[src/rtl/button_debounce_array.sv]
// button_debounce_array: per-channel 2-flop sync + stability-counter debounce with press/release pulses.
// Define BUTTON_LONG_PRESS_EN to build the per-channel long-press hold counters.
module button_debounce_array #(
    parameter int CHANNELS      = 4,
    parameter int STABLE_CYCLES = 250000,
    parameter int LONG_CYCLES   = 25000000
) (
    input  logic                clk,
    input  logic                rst,
    input  logic [CHANNELS-1:0] button,
    output logic [CHANNELS-1:0] level,
    output logic [CHANNELS-1:0] press,
    output logic [CHANNELS-1:0] release_pulse,
    output logic [CHANNELS-1:0] long_press
);
    localparam int CW = $clog2(STABLE_CYCLES);
    localparam logic [CW-1:0] CNT_LAST = CW'(STABLE_CYCLES - 1);
    typedef enum logic [1:0] {LOW, RISE, HIGH, FALL} state_e;

    if (CHANNELS < 1 || CHANNELS > 32 || STABLE_CYCLES < 2 || LONG_CYCLES < 2) begin : g_bad_params
        $error("button_debounce_array: parameter out of range");
    end

    logic [CHANNELS-1:0] sync1_q, sync2_q;

    always_ff @(posedge clk or negedge rst) begin
        if (!rst) begin
            sync1_q <= '0;
            sync2_q <= '0;
        end else begin
            sync1_q <= button;
            sync2_q <= sync1_q;
        end
    end

    for (genvar c = 0; c < CHANNELS; c++) begin : g_ch
        state_e        state_q, state_d;
        logic [CW-1:0] cnt_q, cnt_d;
        logic          press_q, press_d, rel_q, rel_d;
        logic          s;
        assign s = sync2_q[c];

        always_comb begin
            state_d = state_q;
            cnt_d   = cnt_q;
            press_d = 1'b0;
            rel_d   = 1'b0;
            case (state_q)
                LOW: if (s) begin
                    state_d = RISE;
                    cnt_d   = CW'(1);
                end
                RISE: if (!s) begin
                    state_d = LOW;
                    cnt_d   = '0;
                end else if (cnt_q == CNT_LAST) begin
                    state_d = HIGH;
                    cnt_d   = '0;
                    press_d = 1'b1;
                end else cnt_d = cnt_q + CW'(1);
                HIGH: if (!s) begin
                    state_d = FALL;
                    cnt_d   = CW'(1);
                end
                default: if (s) begin
                    state_d = HIGH;
                    cnt_d   = '0;
                end else if (cnt_q == CNT_LAST) begin
                    state_d = LOW;
                    cnt_d   = '0;
                    rel_d   = 1'b1;
                end else cnt_d = cnt_q + CW'(1);
            endcase
        end

        always_ff @(posedge clk or negedge rst) begin
            if (!rst) begin
                state_q <= LOW;
                cnt_q   <= '0;
                press_q <= 1'b0;
                rel_q   <= 1'b0;
            end else begin
                state_q <= state_d;
                cnt_q   <= cnt_d;
                press_q <= press_d;
                rel_q   <= rel_d;
            end
        end

        assign level[c]         = (state_q == HIGH) || (state_q == FALL);
        assign press[c]         = press_q;
        assign release_pulse[c] = rel_q;

`ifdef BUTTON_LONG_PRESS_EN
        localparam int HW = $clog2(LONG_CYCLES + 1);
        localparam logic [HW-1:0] HOLD_LAST = HW'(LONG_CYCLES - 1);
        logic [HW-1:0] hold_q, hold_d;
        logic          long_q, long_d;

        // The counter parks at LONG_CYCLES so the pulse fires once per press; release wins over long-press.
        always_comb begin
            hold_d = hold_q;
            long_d = 1'b0;
            if (state_q == RISE && state_d == HIGH) hold_d = '0;
            else if ((state_q == HIGH || state_q == FALL) && state_d != LOW) begin
                if (hold_q < HOLD_LAST) hold_d = hold_q + HW'(1);
                else if (hold_q == HOLD_LAST) begin
                    hold_d = HW'(LONG_CYCLES);
                    long_d = 1'b1;
                end
            end
        end

        always_ff @(posedge clk or negedge rst) begin
            if (!rst) begin
                hold_q <= '0;
                long_q <= 1'b0;
            end else begin
                hold_q <= hold_d;
                long_q <= long_d;
            end
        end

        assign long_press[c] = long_q;
`else
        assign long_press[c] = 1'b0;
`endif
    end
endmodule

[config.mk]
export PLATFORM = ihp-sg13g2
export DESIGN_NAME = button_debounce_array
export DESIGN_NICKNAME = d
export VERILOG_FILES = /design/src/rtl/button_debounce_array.sv
export SDC_FILE = /design/constraint.sdc
export NUM_CORES = 1
export LEC_CHECK = 0
export BUFFER_PORTS_ARGS = -buffer_cell sg13g2_buf_2
export CORE_MARGIN = 20
export CORE_UTILIZATION = 40
export DETAILED_ROUTE_END_ITERATION = 8
export GPL_TIMING_DRIVEN = 0
export SYNTH_ARGS = -nofsm -noshare
export SYNTH_HDL_FRONTEND = slang
export SYNTH_SLANG_ARGS = --single-unit
export TNS_END_PERCENT = 50
[constraint.sdc]
create_clock -name clk -period 1.49 [get_ports clk]
set_clock_uncertainty 0.2 [all_clocks]
set_input_delay 0.0745 -clock clk [delete_from_list [all_inputs] [get_ports clk]]
set_output_delay 0.0745 -clock clk [all_outputs]
set_load 0.05 [all_outputs]
==> metrics.yaml <==
worst_setup_path:
  startpoint: "g_ch[0].cnt_q[0]"
  worstSetupPathType: "flip-flop to flip-flop"
  timing.critical_path.max_delay_family: "buffers and inverters"
  regToRegEndpoint: "g_ch[0].cnt_q[17]"
  regToRegStartpoint: "g_ch[0].cnt_q[0]"
  critical_path.slowest_cell: "sg13g2_nor4_2"
  critPathMaxStageDelay_ps: 190
  critical_path_required_ps: 1480
  cp_cell_sequence: "buf_2 > nand3_1 > buf_2 > nor4_2 > buf_8 > buf_8 > and3_1 > o21ai_1 > a21o_1"
  worst-endpoint-arrival_ps: 1470
  r2r_slack_ps: 7
  cp_num_buf_inv: 4
  reg2regPathDepth: 9
  critical_path_capture_point_type: "flip-flop"
  crit_path_max_fanout: 8
  start_kind: "flip-flop"
placed_design:
  post-place-ws_ps: -183
  portBuffers: 17
  detailed_place_hpwl_mm: 12.1
  place.gp.congestion: 0.495
  placement.cell_area_sq_mm: 0.0100
detailed_routing:
  initialDrtViolationCount: 304
  finalWirelength_mm: 17.7
  via_per_inst: 6.56
  drt-pass1-iter-count: 4
  drtAntennaViolNets: 0
  drt_drc_violations_left: 0
  route.vias.total: 4910
  drt-wirelength-per-cell_microns: 23.6
min_path:
  timing.hold.worst_endpoint: "sync2_q[0]"
  hold_class: "flip-flop to flip-flop"
  worstHoldStart: "sync1_q[0]"
  hold-path-cell-count: 0
sta:
  maxClockFrequency_mhz: 675
  maxSlewHeadroom_pct: 86.2
  setup_viol_count_final: 0
  tns_ps: 0
  min_period_ps: 1480
  final-hold-violation-count: 0
  final_critical_path_setup_slack_ps: 7.49
  drv_fanout: 1
  grt_setup_unrepaired: "true"
  holdWs_ps: 1.13
  worst_pin_slew_ps: 346
  report.final.slew_viol_count: 0
  final_cycle_utilization_of_the_critical_path_pct: 99.5
clock_tree:
  clock_tree.htree_level_count: 4
  cts-root-to-sink-buffers: 2
  clock_tree.root_cell: "sg13g2_buf_8"
  tritoncts.num_buffers: 17
  cts.sink_count: 96
  cts_tree: "done"
  clkLatencyLatePin_ps: 300
  cts.clk_slew.worst_paths_ps: 30
grt:
  initial_antenna_violation_count: 0
  first_pass_grt_wire_length_mm: 28.1
  grt_max_degree: 17
  gr-usage-all-layers_pct: 6.14
  number_of_global_route_vias_before_repair: 4559
  grt.overflow.total: 0
die:
  row_count: 40
  core_region_area_sq_mm: 0.0234
  taps: 0
  initial_core_util_pct: 41.1
  io-pin-count: 22
  die-area_sq_mm: 0.0380
  die_height_microns: 195
  chip_width_microns: 195
yosys:
  yosys.area.top_type: "sg13g2_dfrbpq_1"
  synth-warning-count: 1
  synth_seq_area_share_pct: 49.0
  synth_top_area_share_pct: 49.0
  synth-main-ff-cell: "sg13g2_dfrbpq_1"
  syn_area_per_cell_sq_um: 15.5
  post_synth_instance_area_sq_mm: 0.00961
  post_synth_inst_count: 619
  synth.lib_cells_used.distinct: 35
  ys_top_cells_by_area: "sg13g2_dfrbpq_1 49%, sg13g2_o21ai_1 7.2%, sg13g2_nand3_1 5.1%, sg13g2_nand2_1 4.8%, sg13g2_nand4_1 3.3%"
  ys_seq_elements: 96
outcome:
  failed_checks: "fanout limit"
  run_status: "complete, but fails checks"
layout:
  multi_input_comb_area_sq_mm: 0.00425
  num-fill-cells: 1323
  final_layout_size_suffix_gt1_share_pct: 15.0
  ff_latch_area_sq_mm: 0.00472
  ant_diodes: 0
  area.growth.synth_to_final_pct: 19.3
  layout.cell_area.non_filler_sq_mm: 0.0115
  nNetsFinal: 756
run:
  drv.max_cap_violation_count: 0
power:
  leakage_nw: 815
  internal_power_mw: 5.25
  peakVddDrop_mv: 32.3
  power.switching_fraction_pct: 15.5
  share_clk_of_total_power_pct: 38.2
  sequential_share_of_power_pct: 57.3
  comb_power_share_pct: 4.4
  power.density_cell_area_mw_per_mm2: 542
  switchingPower_uw: 960
  finalPower_mw: 6.21
[routing by layer]
layer | wire length [microns] | GRT usage [%] | vias to the layer above
Metal1 | - | - | 2490
Metal2 | 9720 | 16.5 | 2272
Metal3 | 7200 | 8.94 | 146
Metal4 | 769 | 0 | 2
Metal5 | 4 | 0 | -
[cell usage in the layout, fill, tap and decap left out, types with 3 or more instances in the layout]
cell type / instances
sg13g2_nor4_2: 9
sg13g2_dfrbpq_1: 88
sg13g2_a21oi_1: 24
sg13g2_buf_1: 100
sg13g2_o21ai_1: 76
sg13g2_buf_16: 17
sg13g2_xor2_1: 12
sg13g2_nor3_1: 24
sg13g2_nand2_2: 4
sg13g2_xnor2_1: 5
sg13g2_mux2_1: 3
sg13g2_a21o_1: 11
sg13g2_nand3b_1: 7
sg13g2_tielo: 4
sg13g2_dfrbpq_2: 8
sg13g2_nand2_1: 60
sg13g2_or2_1: 3
sg13g2_dlygate4sd3_1: 8
sg13g2_buf_8: 6
sg13g2_or3_1: 4
sg13g2_buf_2: 53
sg13g2_nand2b_1: 13
sg13g2_nand3_1: 54
sg13g2_and2_1: 9
sg13g2_and4_1: 5
sg13g2_inv_1: 29
sg13g2_a22oi_1: 11
sg13g2_and3_1: 4
sg13g2_buf_4: 4
sg13g2_nor4_1: 13
sg13g2_nor2b_1: 3
sg13g2_nor2_2: 6
sg13g2_nor2_1: 34
sg13g2_nand4_1: 29
[power groups by stage]
stage | logic (mW) | registers (mW) | clock network [mW]
6_report | 0.275 | 3.56 | 2.38
5_1_grt | 0.302 | 3.56 | 2.52
4_1_cts | 0.257 | 3.56 | 2.42
3_5_place_dp | 0.236 | 3.59 | 0
3_3_place_gp | 0.210 | 3.59 | 0
2_1_floorplan | 0.144 | 3.58 | 0
[worst reg2reg max path: cells and delay by family (launching register included)]
kind | cells | stage delay, ps
buffers and inverters | 4 | 420
and+or+nand+nor | 3 | 400
AOI/OAI and AO/OA | 2 | 180
DFF | 1 | 170
[layout make-up]
| class | count | area share (%) |
|---|---|---|
| plain buffers | 59 | 5.00 |
| flip-flops and latches | 96 | 41.1 |
| clock buffers | 17 | 6.54 |
| inverters | 29 | 1.38 |
| tie cells | 4 | 0.253 |
| multi-input cells | 431 | 37.1 |
| repair buffers | 112 | 8.59 |
[sequential cells by signal, indices dropped and copies added, names as in the netlist]
signal,count
g_ch.cnt_q,72
g_ch.press_q,4
g_ch.rel_q,4
g_ch.state_q,8
sync1_q,4
sync2_q,4
[cell families after synthesis]
group / after synthesis / synth area share (%)
AND/OR/NAND/NOR: 285 / 27.4
AO/OA/AOI/OAI: 126 / 12.7
XOR/XNOR: 17 / 2.57
other: 1 / 0.0755
multiplexers: 3 / 0.567
flip-flops: 96 / 49.0
buffers and inverters: 91 / 7.72
[worst max-delay path by stage]
stage	end	slack, ps	cells after the start
floorplan	g_ch[2].cnt_q[13]	120	6
global placement	g_ch[0].cnt_q[14]	-260	1
detailed placement	g_ch[0].cnt_q[17]	-180	7
CTS	g_ch[2].cnt_q[17]	-7	5
global route	g_ch[0].cnt_q[17]	-70	9
finish	g_ch[0].cnt_q[17]	7	9
[metrics by stage]
stage | instances | utilization, %
after floorplan | 622 | -
after global placement | 639 | 41.9
after detailed placement | 672 | 42.9
after CTS | 714 | 47.5
after global routing | 748 | 49.1
final | 748 | 49.1
[cells in the mapped netlist (all sizes together), types with 11 or more instances]
| master | number |
|---|---|
| dfrbpq | 96 |
| o21ai | 76 |
| nand2 | 64 |
| buf | 62 |
| nand3 | 54 |
| nor2 | 40 |
| inv | 29 |
| nand4 | 29 |
| nor3 | 26 |
| a21oi | 25 |
| nor4 | 22 |
| nand2b | 13 |
| a21o | 12 |
| xor2 | 12 |
| a22oi | 11 |
[what timing repair did]
item,4_1_cts,5_1_grt
endpoints found under the hold margin,12,0
hold buffers,8,0
pin swaps,11,19
setup endpoints to repair,45,64
setup buffers,18,36
resized for setup,14,33
Note: power is estimated with default switching activity, not from simulation.
